## config.mk

```make
export PLATFORM = asap7
export DESIGN_NAME = multi_edge_detector
export DESIGN_NICKNAME = d
export VERILOG_FILES = /design/src/rtl/multi_edge_detector.sv
export SDC_FILE = /design/constraint.sdc
export NUM_CORES = 1
export LEC_CHECK = 0
export ABC_AREA = 1
export BUFFER_PORTS_ARGS = -buffer_cell BUFx4_ASAP7_75t_R
export CORE_AREA = 3 3 7.1 7.3
export CORNER = WC
export CTS_BUF_LIST = BUFx4_ASAP7_75t_R
export CTS_CLUSTER_SIZE = 30
export DETAILED_ROUTE_END_ITERATION = 7
export DIE_AREA = 0 0 10.1 10.3
export GPL_TIMING_DRIVEN = 0
export PLACE_DENSITY = 0.38
export SLEW_MARGIN = 20
export SYNTH_ARGS = -nofsm -noshare
export SYNTH_HDL_FRONTEND = slang
export SYNTH_SLANG_ARGS = --single-unit
```

## constraint.sdc

```tcl
# times in ps, capacitances in fF
create_clock -name clk -period 314 [get_ports clk]
set_input_delay 78.5 -clock clk [delete_from_list [all_inputs] [get_ports clk]]
set_output_delay 78.5 -clock clk [all_outputs]
set_load 1 [all_outputs]
```

## src/rtl/multi_edge_detector.sv

```systemverilog
// Multi-channel edge detector: per-channel synchronizer, debounce filter,
// mode-qualified edge events, stretched output pulse and sticky status flag.
module multi_edge_detector #(
    parameter int unsigned      WIDTH           = 1,
    parameter int unsigned      SYNC_STAGES     = 2,
    parameter int unsigned      DEBOUNCE_CYCLES = 1,
    parameter int unsigned      PULSE_CYCLES    = 1,
    parameter logic [WIDTH-1:0] RESET_LEVEL     = '0
) (
    input  logic                 clk,
    input  logic                 rst_n,
    input  logic [WIDTH-1:0]     signal_in,
    input  logic [2*WIDTH-1:0]   mode,
    input  logic [WIDTH-1:0]     status_clear,
    output logic [WIDTH-1:0]     edge_detect_pulse,
    output logic [WIDTH-1:0]     level_out,
    output logic [WIDTH-1:0]     edge_seen
);

    localparam int unsigned CNT_W  = $clog2(DEBOUNCE_CYCLES + 1);
    localparam int unsigned PCNT_W = $clog2(PULSE_CYCLES + 1);
    localparam logic [CNT_W-1:0]  DEB_LAST   = CNT_W'(DEBOUNCE_CYCLES - 1);
    localparam logic [PCNT_W-1:0] PULSE_LOAD = PCNT_W'(PULSE_CYCLES);

    logic [WIDTH-1:0]  r_sync [SYNC_STAGES];
    logic [CNT_W-1:0]  r_cnt  [WIDTH];
    logic [PCNT_W-1:0] r_pcnt [WIDTH];

    logic [WIDTH-1:0]  w_sync;
    logic [CNT_W-1:0]  w_cnt_nxt  [WIDTH];
    logic [PCNT_W-1:0] w_pcnt_nxt [WIDTH];
    logic [WIDTH-1:0]  w_accept;
    logic [WIDTH-1:0]  w_event;
    logic [WIDTH-1:0]  w_pulse_nxt;

    assign w_sync = r_sync[SYNC_STAGES-1];

    // Synchronizer shift chain, all channels in parallel
    always_ff @(posedge clk or negedge rst_n) begin
        if (!rst_n) begin
            for (int unsigned s = 0; s < SYNC_STAGES; s++) begin
                r_sync[s] <= RESET_LEVEL;
            end
        end else begin
            r_sync[0] <= signal_in;
            for (int unsigned s = 1; s < SYNC_STAGES; s++) begin
                r_sync[s] <= r_sync[s-1];
            end
        end
    end

    // Debounce acceptance, mode qualification and pulse counter next state
    always_comb begin
        w_accept    = '0;
        w_event     = '0;
        w_pulse_nxt = '0;
        for (int unsigned i = 0; i < WIDTH; i++) begin
            w_cnt_nxt[i]  = '0;
            w_pcnt_nxt[i] = r_pcnt[i];
            if (w_sync[i] != level_out[i]) begin
                if (r_cnt[i] == DEB_LAST) begin
                    w_accept[i] = 1'b1;
                end else begin
                    w_cnt_nxt[i] = r_cnt[i] + 1'b1;
                end
            end
            // New level 1 is a rising edge (mode bit 0), 0 is falling (mode bit 1)
            w_event[i] = w_accept[i] & (w_sync[i] ? mode[2*i] : mode[2*i+1]);
            if (w_event[i]) begin
                w_pcnt_nxt[i] = PULSE_LOAD;
            end else if (r_pcnt[i] != '0) begin
                w_pcnt_nxt[i] = r_pcnt[i] - 1'b1;
            end
            w_pulse_nxt[i] = (w_pcnt_nxt[i] != '0);
        end
    end

    // Per-channel state and registered outputs
    always_ff @(posedge clk or negedge rst_n) begin
        if (!rst_n) begin
            level_out         <= RESET_LEVEL;
            edge_detect_pulse <= '0;
            edge_seen         <= '0;
            for (int unsigned i = 0; i < WIDTH; i++) begin
                r_cnt[i]  <= '0;
                r_pcnt[i] <= '0;
            end
        end else begin
            level_out         <= level_out ^ w_accept;
            edge_detect_pulse <= w_pulse_nxt;
            edge_seen         <= w_event | (edge_seen & ~status_clear);
            for (int unsigned i = 0; i < WIDTH; i++) begin
                r_cnt[i]  <= w_cnt_nxt[i];
                r_pcnt[i] <= w_pcnt_nxt[i];
            end
        end
    end

endmodule

```

==> results of run 1 <==
-- cells in the mapped netlist, drive strengths merged --
cell,count
TIEHI,1
INV,5
OAI21,1
DFFASRHQN,5
OR2,1
AOI21,2
NOR2,1
-- layer usage --
layer  share of wire  track usage  up-vias
M7                 0            0        -
M6                 0            0        0
M5              0.15      0.00798        0
M4              0.27       0.0181       10
M3              0.31      0.00908       12
M2              0.25      0.00706       79
M1                 -            -       71
-- sequential cells by signal, summed over array words and instances, names as in the netlist --
register and flops:
edge_seen 1, level_out 1, r_pcnt 1, r_sync 1, w_sync 1
-- cell families after synthesis --
kind of cell,count (synthesis),share of synthesized area
other,1,0.0160
and+or+nand+nor,2,0.0642
buffers and inverters,5,0.0963
AOI/OAI and AO/OA,3,0.128
DFF,5,0.695
-- power groups by stage --
stage          clock network [W]   logic [W]  registers, W
6_report               0.0000232  0.00000508     0.0000135
5_1_grt                0.0000244  0.00000543     0.0000136
4_1_cts                0.0000234  0.00000522     0.0000136
3_5_place_dp                   0  0.00000521     0.0000138
3_3_place_gp                   0  0.00000523     0.0000137
2_1_floorplan                  0  0.00000214     0.0000137
-- worst paths after layout --
kind	to	cells after the start
max	level_out	2
min in group clk	r_sync[1]	1
min	level_out	1
max in group asynchronous	edge_seen	1
max reg2reg	edge_seen	3
min reg2reg	w_sync	1
-- layout make-up --
type	instances	area, µm²
Timing Repair Buffer	8	0.816
Fill cell	87	11.4
Inverter	5	0.262
Tie cell	5	0.219
Sequential cell	5	1.90
Clock buffer	4	0.408
Tap cell	30	0.875
Multi-Input combinational cell	5	0.525
-- metrics by stage --
stage / hold slack [ps] / power (W) / instance area [µm²]
finish: 12.7 / 0.0000418 / 5.00
global route: 11.2 / 0.0000434 / 5.00
CTS: 12.6 / 0.0000422 / 5.00
detailed placement: 70.2 / 0.0000190 / 4.59
global placement: 71.0 / 0.0000190 / 4.59
floorplan: 50.3 / 0.0000158 / 2.90
==> results.ini, run 1 <==
[timing]
hold_viol_final = 0
max_freq_mhz = 3280
post-route-min-period_ps = 305
slew_violations = 0
finalSetupViolCount = 0
rsz0062_at_grt = no
tightest_slew_ps = 60.8
tns_ps = 0
period_share = 0.970
slew_headroom = 0.810
finClkSkew_ps = 1.21
fin_ws_ps = 9.45

[layout]
layout_common_cells = 12 x BUFx4, 5 x DFFASRHQNx1, 5 x TIEHIx1
drive_gt1_frac = 0.469
area_growth_pct = 83.5
nets = 39
layout_commonest_cell = BUFx4
final_cells = 62
num_antenna_cells = 0
final_util = 0.305

[power]
seqPwrFrac = 0.324
power.share.clock = 0.555
power_switching_w = 0.00000822
p_leak_nw = 40.2
combPwrFrac = 0.121
power_density_mw_per_mm2 = 8360
intPower_w = 0.0000335
peakVddDrop_mv = 1.66
switching_share = 0.197

[critical_path]
worstSetupStartpointType = flop
crit_type = flop to output port
critPathSlowestCell = DFFASRHQNx1
startpoint = level_out
path_cells = INVx2 > BUFx4
cp_slowest_stage_delay_ps = 102
r2r-start = w_sync
r2r_setup_slack_ps = 114
crit_family = flip-flops
cp-end-kind = output port
arrival_ps = 226
crit_fanout = 2
critPathRequiredTime_ps = 236
path_buf_inv = 2

[route]
drt_pass1_iterations = 2
route.vias.total = 172
dr_wl_m3_um = 17
wl_m2_um = 14
routed_wirelength_um = 55
drc = 0
ant_nets = 0
vias_per_cell = 2.77
routed-wl-m4_um = 15
drtIter0Drc = 1
routedWlPerCell_um = 0.887

[clock_network]
clkLatencyLatePin_ps = 63
cts-buffers-inserted = 3
clk_pin_slew_ps = 16
ctsResizeCount = 0
postCtsSetupBuffers = 0
htreeDepth = 1
root_buffer = BUFx4
clockBufferDepth = 2
hold_buffers = 0
cts_tree = done
cts_sinks = 5

[yosys]
synth_top_cell_by_area = DFFASRHQNx1
synth_top_area_frac = 0.695
ys_seq_area_frac = 0.695
synthTopCellsByArea = DFFASRHQNx1 70%, AOI21x1 8.6%, INVx1 4.8%
ys_types = 9
syn_inst = 16
syn_area_um2 = 2.73
synth_seq_cells = 5
syn_area_per_cell_um2 = 0.170
yosys_warnings = 1

[floorplan]
core_area_um2 = 16.4
die_h_um = 10.3
start_util = 0.166
ioPinCount = 9
fp-row-count = 15
die_area_um2 = 104
fp.dieW_um = 10.1

[global_route]
grt-ovfl-total = 0
grt_pass1_wl_um = 82
grt_pass1_vias = 193
grt_use_total = 0.00791
grt_max_degree = 6

[place]
dp_cells = 58
port_buffers = 8
dp_hpwl_um = 53.5
post-place-ws_ps = 77.3
gp_congestion = 0.438

[min_path]
hold_path.class = primary input to asynchronous set/reset pin

[status]
status = finished clean

[flow_run]
maxCapViolations = 0

Note: power is estimated with default switching activity, not from simulation.
==> inputs of run 2 (changes only) <==
- clock period: 314 -> 300 ps (I/O delays scaled with it)
==> run 2 against run 1 <==
Effect of this change: sequential power is 4% higher; clock skew barely moved; core utilization is 0.89 points higher; critical path depth unchanged; non-clock buffer count increased by 2; count of clock-buffer cells in the layout unchanged; critical path type unchanged; largest power group unchanged.
==> results.ini, run 2 (same netlist as run 1, synthesis figures left out) <==
[route]
dr_wl_m3_um = 18  ; +5.9%
drc = 0  ; unchanged
wl_m2_um = 14  ; unchanged
routed-wl-m4_um = 15  ; unchanged
drt_pass1_iterations = 2  ; unchanged
vias_per_cell = 2.81  ; +1.4%
routedWlPerCell_um = 0.875  ; -1.4%
routed_wirelength_um = 56  ; +1.8%
ant_nets = 0  ; unchanged
drtIter0Drc = 5  ; +4
route.vias.total = 180  ; +4.7%

[global_route]
grt-ovfl-total = 0  ; unchanged
grt_use_total = 0.00804  ; +0.000132
grt_pass1_wl_um = 84  ; +2.4%
grt_max_degree = 6  ; unchanged
grt_pass1_vias = 199  ; +3.1%

[timing]
max_freq_mhz = 3450
finClkSkew_ps = 1.21  ; -0.0000100 ps
period_share = 0.966
finalSetupViolCount = 0  ; unchanged
post-route-min-period_ps = 290
tightest_slew_ps = 60.8  ; -0.00272 ps
hold_viol_final = 0  ; unchanged
tns_ps = 0  ; unchanged
holdWs_ps = 9.22  ; -3.50 ps
slew_headroom = 0.810  ; about the same
rsz0062_at_grt = no
slew_violations = 0  ; unchanged

[layout]
n_fill_cell = 89  ; +2.3%
final_util = 0.314  ; +0.00889
layout_commonest_cell = BUFx4
area_growth_pct = 88.8
design_area_um2 = 5.15  ; +2.9%
nets = 41  ; +5.1%
final_cells = 64  ; +3.2%
num_antenna_cells = 0  ; unchanged
layout_common_cells = 12 x BUFx4, 5 x DFFASRHQNx1, 5 x TIEHIx1
multiInputGateArea_um2 = 0.525  ; unchanged
drive_gt1_frac = 0.500  ; +0.0313
ff_latch_area_um2 = 1.90  ; unchanged

[floorplan]
start_util = 0.166  ; unchanged
die_area_um2 = 104  ; unchanged
fp-row-count = 15  ; unchanged
ioPinCount = 9  ; unchanged
die_h_um = 10.3  ; unchanged
fp.dieW_um = 10.1  ; unchanged
core_area_um2 = 16.4  ; unchanged

[place]
dp_cells = 58  ; unchanged
dp_hpwl_um = 53.5  ; unchanged
port_buffers = 8  ; unchanged
gp_congestion = 0.438  ; unchanged
placed_cell_area_um2 = 4.59  ; unchanged

[power]
switching_share = 0.197  ; +0.000320
peakVddDrop_mv = 1.74  ; +4.9%
power.share.clock = 0.550  ; -0.005
combPwrFrac = 0.129  ; +0.008
power_switching_w = 0.00000869  ; +5.6%
seqPwrFrac = 0.321  ; -0.003
intPower_w = 0.0000354  ; +5.4%
p_leak_nw = 42.1  ; +4.7%
power_density_mw_per_mm2 = 8570  ; +2.5%

[critical_path]
crit_fanout = 2  ; unchanged
cp-end-kind = output port
critPathSlowestCell = DFFASRHQNx1
critPathRequiredTime_ps = 225  ; -10 ps
path_cells = INVx2 > BUFx4
crit_family = flip-flops
arrival_ps = 215  ; -11 ps
path_buf_inv = 2  ; unchanged
worstSetupStartpointType = flop
r2r-start = level_out
startpoint = level_out
crit_type = flop to output port
cp_slowest_stage_delay_ps = 96  ; -5 ps

[clock_network]
cts-buffers-inserted = 3  ; unchanged
clk_pin_slew_ps = 16  ; about the same
cts_tree = done
clkLatencyLatePin_ps = 63  ; about the same
hold_buffers = 0  ; unchanged
htreeDepth = 1  ; unchanged
ctsResizeCount = 0  ; unchanged
cts_sinks = 5  ; unchanged
root_buffer = BUFx4
clockBufferDepth = 2  ; unchanged

[status]
status = finished clean

[min_path]
hold_path.class = primary input to asynchronous set/reset pin

[flow_run]
maxCapViolations = 0  ; unchanged

-- run 2: per-stage QoR --
| stage | setup slack (ps) | total power (W) |
|---|---|---|
| finish | 10.3 | 0.0000441 |
| global route | 4.24 | 0.0000458 |
| CTS | 4.97 | 0.0000444 |
| detailed placement | 66.8 | 0.0000199 |
| global placement | 68.0 | 0.0000199 |
| floorplan | 102 | 0.0000166 |
-- run 2: timing repair --
| action | in CTS | in global routing |
|---|---|---|
| endpoints found under the setup margin | 1 | 1 |
| setup buffers | 1 | 1 |
| pin swaps | 0 | 0 |
| hold endpoints to repair | 0 | 0 |
-- run 2: layout make-up --
type / count / share of cell area
flip-flops and latches: 5 / 0.368
repair buffers: 10 / 0.187
well taps: 30 / 0.170
multi-input cells: 5 / 0.102
clock buffers: 4 / 0.0793
inverters: 5 / 0.0510
tie cells: 5 / 0.0425
-- run 2: power by group through the flow --
stage / Sequential [W] / Combinational (W) / Clock [W]
3_5_place_dp: 0.0000144 / 0.00000545 / 0
5_1_grt: 0.0000142 / 0.00000606 / 0.0000255
4_1_cts: 0.0000142 / 0.00000567 / 0.0000245
2_1_floorplan: 0.0000143 / 0.00000224 / 0
6_report: 0.0000141 / 0.00000569 / 0.0000243
3_3_place_gp: 0.0000144 / 0.00000547 / 0
-- run 2: worst register-to-register path, stage by stage, from the launching register on --
cell and delay (ps):
DFFASRHQNx1 96, INVx2 19, BUFx2 29, AOI21x1 17, OAI21x1 20
-- run 2: path summary, 6_finish.rpt --
path	to	slack (ps)	cells past startpoint
worst max-delay path	level_out	10	2
worst min-delay path	level_out	9	1
worst max register to register	edge_seen	87	4
worst min register to register	w_sync	70	1
max in group asynchronous	edge_seen	278	1
min in group clk	r_sync[1]	25	1
-- run 2: metal layers --
| metal | global-route usage | vias to the layer above | share of wire |
|---|---|---|---|
| M7 | 0 | - | 0 |
| M6 | 0 | 0 | 0 |
| M5 | 0.00798 | 0 | 0.14 |
| M4 | 0.0181 | 10 | 0.27 |
| M3 | 0.00965 | 12 | 0.32 |
| M2 | 0.00706 | 83 | 0.25 |
| M1 | - | 75 | - |
==> inputs of run 3 (changes only) <==
- ABC_AREA: 1 -> unset
- PLACE_DENSITY: 0.38 -> 0.37
==> run 3 against run 2 <==
Effect of this change: critical path type unchanged; synthesized cell count stayed put; global-route usage hardly changed; largest power group unchanged; first-iteration DRC count is 80% higher; sequential share of layout area is 1.4 points higher; largest cell class unchanged; highest routed layer unchanged; non-clock buffer count is 1 lower.
==> results.ini, run 3 <==
[yosys]
synth_top_cell_by_area = DFFASRHQNx1
synthTopCellsByCount = 5 x DFFASRHQNx1, 5 x INVx1, 2 x AND3x1
yosys_warnings = 1  ; unchanged
ys_seq_area_frac = 0.726  ; +0.0311
synthTopCellsByArea = DFFASRHQNx1 73%, INVx1 8.4%, AND3x1 6.7%
syn_area_per_cell_um2 = 0.163  ; -4.3%
synth_seq_cells = 5  ; unchanged
syn_inst = 16  ; unchanged
postSynth.asyncResetShare = 1.00  ; unchanged
ys.flop_type = DFFASRHQNx1
ys_types = 7  ; -2
syn_area_um2 = 2.61  ; -4.3%
synth_top_area_frac = 0.726  ; +0.0311

[layout]
n_fill_cell = 89  ; unchanged
layout_common_cells = 12 x BUFx4, 5 x INVx1, 5 x DFFASRHQNx1, 5 x TIEHIx1, 2 x AND3x1
design_area_um2 = 4.96  ; -3.7%
layout_commonest_cell = BUFx4
area_growth_pct = 89.9
num_antenna_cells = 0  ; unchanged
nets = 40  ; -2.4%
drive_gt1_frac = 0.455  ; -0.0455
final_cells = 63  ; -1.6%

[global_route]
grt-ovfl-total = 0  ; unchanged
grt_pass1_vias = 183  ; -8.0%
grt_pass1_wl_um = 82  ; -2.4%
grt_use_total = 0.00784  ; -0.000198
grt_max_degree = 6  ; unchanged

[critical_path]
r2r-start = level_out
cp-end-kind = output port
crit_type = flop to output port
crit_fanout = 2  ; unchanged
worstSetupStartpointType = flop
startpoint = edge_seen
arrival_ps = 216  ; about the same
rr_worst_depth = 4  ; unchanged
critPathRequiredTime_ps = 225  ; about the same
r2r_setup_slack_ps = 60  ; -27 ps

[power]
peakVddDrop_mv = 1.88  ; +8.3%
switching_share = 0.193  ; -0.00413
intPower_w = 0.0000349  ; -1.4%
seqPwrFrac = 0.315  ; -0.006
power_switching_w = 0.00000835  ; -3.9%
p_leak_nw = 42.1  ; about the same
combPwrFrac = 0.119  ; -0.010
power.share.clock = 0.566  ; +0.016
power_density_mw_per_mm2 = 8730  ; +1.9%

[clock_network]
cts_sinks = 5  ; unchanged
hold_buffers = 0  ; unchanged
root_buffer = BUFx4
clockBufferDepth = 2  ; unchanged
clk_pin_slew_ps = 17  ; about the same
htreeDepth = 1  ; unchanged
cts_tree = done
clkLatencyLatePin_ps = 63  ; about the same
cts-buffers-inserted = 3  ; unchanged

[timing]
period_share = 0.969  ; +0.00337
finalSetupViolCount = 0  ; unchanged
tightest_slew_ps = 46.8  ; -14.1 ps
holdWs_ps = 8.75  ; -0.464 ps
finClkSkew_ps = 0.765  ; -0.446 ps
hold_viol_final = 0  ; unchanged
max_freq_mhz = 3440  ; -0.35%
slew_violations = 0  ; unchanged
post-route-min-period_ps = 291  ; +1.01 ps
tns_ps = 0  ; unchanged
slew_headroom = 0.854  ; +0.0440
rsz0062_at_grt = no

[min_path]
hold_path.class = primary input to asynchronous set/reset pin

[route]
routedWlPerCell_um = 0.889  ; +1.6%
route.vias.total = 173  ; -3.9%
routed_wirelength_um = 56  ; unchanged
wl_m2_um = 14  ; unchanged
drtIter0Drc = 9  ; +4
drc = 0  ; unchanged
dr_wl_m3_um = 19  ; +5.6%
drt_pass1_iterations = 2  ; unchanged
ant_nets = 0  ; unchanged
vias_per_cell = 2.75  ; -2.4%
routed-wl-m4_um = 18  ; +20%
highest_layer = M5

[floorplan]
start_util = 0.159  ; -0.00707
fp-row-count = 15  ; unchanged
ioPinCount = 9  ; unchanged
die_area_um2 = 104  ; unchanged
die_h_um = 10.3  ; unchanged
core_area_um2 = 16.4  ; unchanged
fp.dieW_um = 10.1  ; unchanged

[place]
gp_congestion = 0.438  ; about the same
dp_hpwl_um = 52.8  ; -1.3%
dp_cells = 58  ; unchanged
placed_cell_area_um2 = 4.48  ; -2.5%
port_buffers = 8  ; unchanged

[status]
status = finished clean

[flow_run]
maxCapViolations = 0  ; unchanged

-- run 3: power groups by stage --
stage	registers [W]	clock network [W]	logic, W
final	0.0000136	0.0000245	0.00000515
after global placement	0.0000138	0	0.00000511
after detailed placement	0.0000138	0	0.00000512
after floorplan	0.0000138	0	0.00000199
after global routing	0.0000137	0.0000255	0.00000552
after CTS	0.0000136	0.0000248	0.00000512
-- run 3: cell families after synthesis --
family	count (synthesis)	share of synthesized area
DFF	5	0.726
and+or+nand+nor	5	0.173
buffers and inverters	5	0.0838
other	1	0.0168
-- run 3: path summary, 6_finish.rpt --
check	endpoint
max in group asynchronous	r_sync[1]
max reg2reg	r_pcnt
min in group clk	r_sync[1]
max	edge_seen
min reg2reg	w_sync
min	r_pcnt
-- run 3: metal layers --
layer / vias up / track usage
M1: 73 / -
M2: 83 / 0.00873
M3: 14 / 0.0102
M4: 3 / 0.0193
M5: 0 / 0.00304
M6: 0 / 0
M7: - / 0
-- run 3: area by class of cell --
type	count	area [µm²]	area share
flip-flops and latches	5	1.90	0.382
tie cells	5	0.219	0.0441
repair buffers	9	0.889	0.179
well taps	30	0.875	0.176
inverters	5	0.219	0.0441
multi-input cells	5	0.452	0.0912
clock buffers	4	0.408	0.0824
-- run 3: through the flow --
| step | power [W] | utilization | setup WS, ps |
|---|---|---|---|
| floorplan | 0.0000158 | - | 84.7 |
| global placement | 0.0000189 | 0.273 | 78.4 |
| detailed placement | 0.0000190 | 0.273 | 75.7 |
| CTS | 0.0000436 | 0.298 | 5.90 |
| global route | 0.0000447 | 0.302 | 0.504 |
| finish | 0.0000433 | 0.302 | 9.28 |
-- run 3: timing repair --
item                       CTS  global route
hold endpoints to repair     0             0
setup endpoints to repair    0             1
gates resized for setup      0             0
setup buffers                0             1
-- run 3: critical path: stages, from the launching register on --
cell	delay, ps
DFFASRHQNx1	96
INVx1	20
BUFx4	36
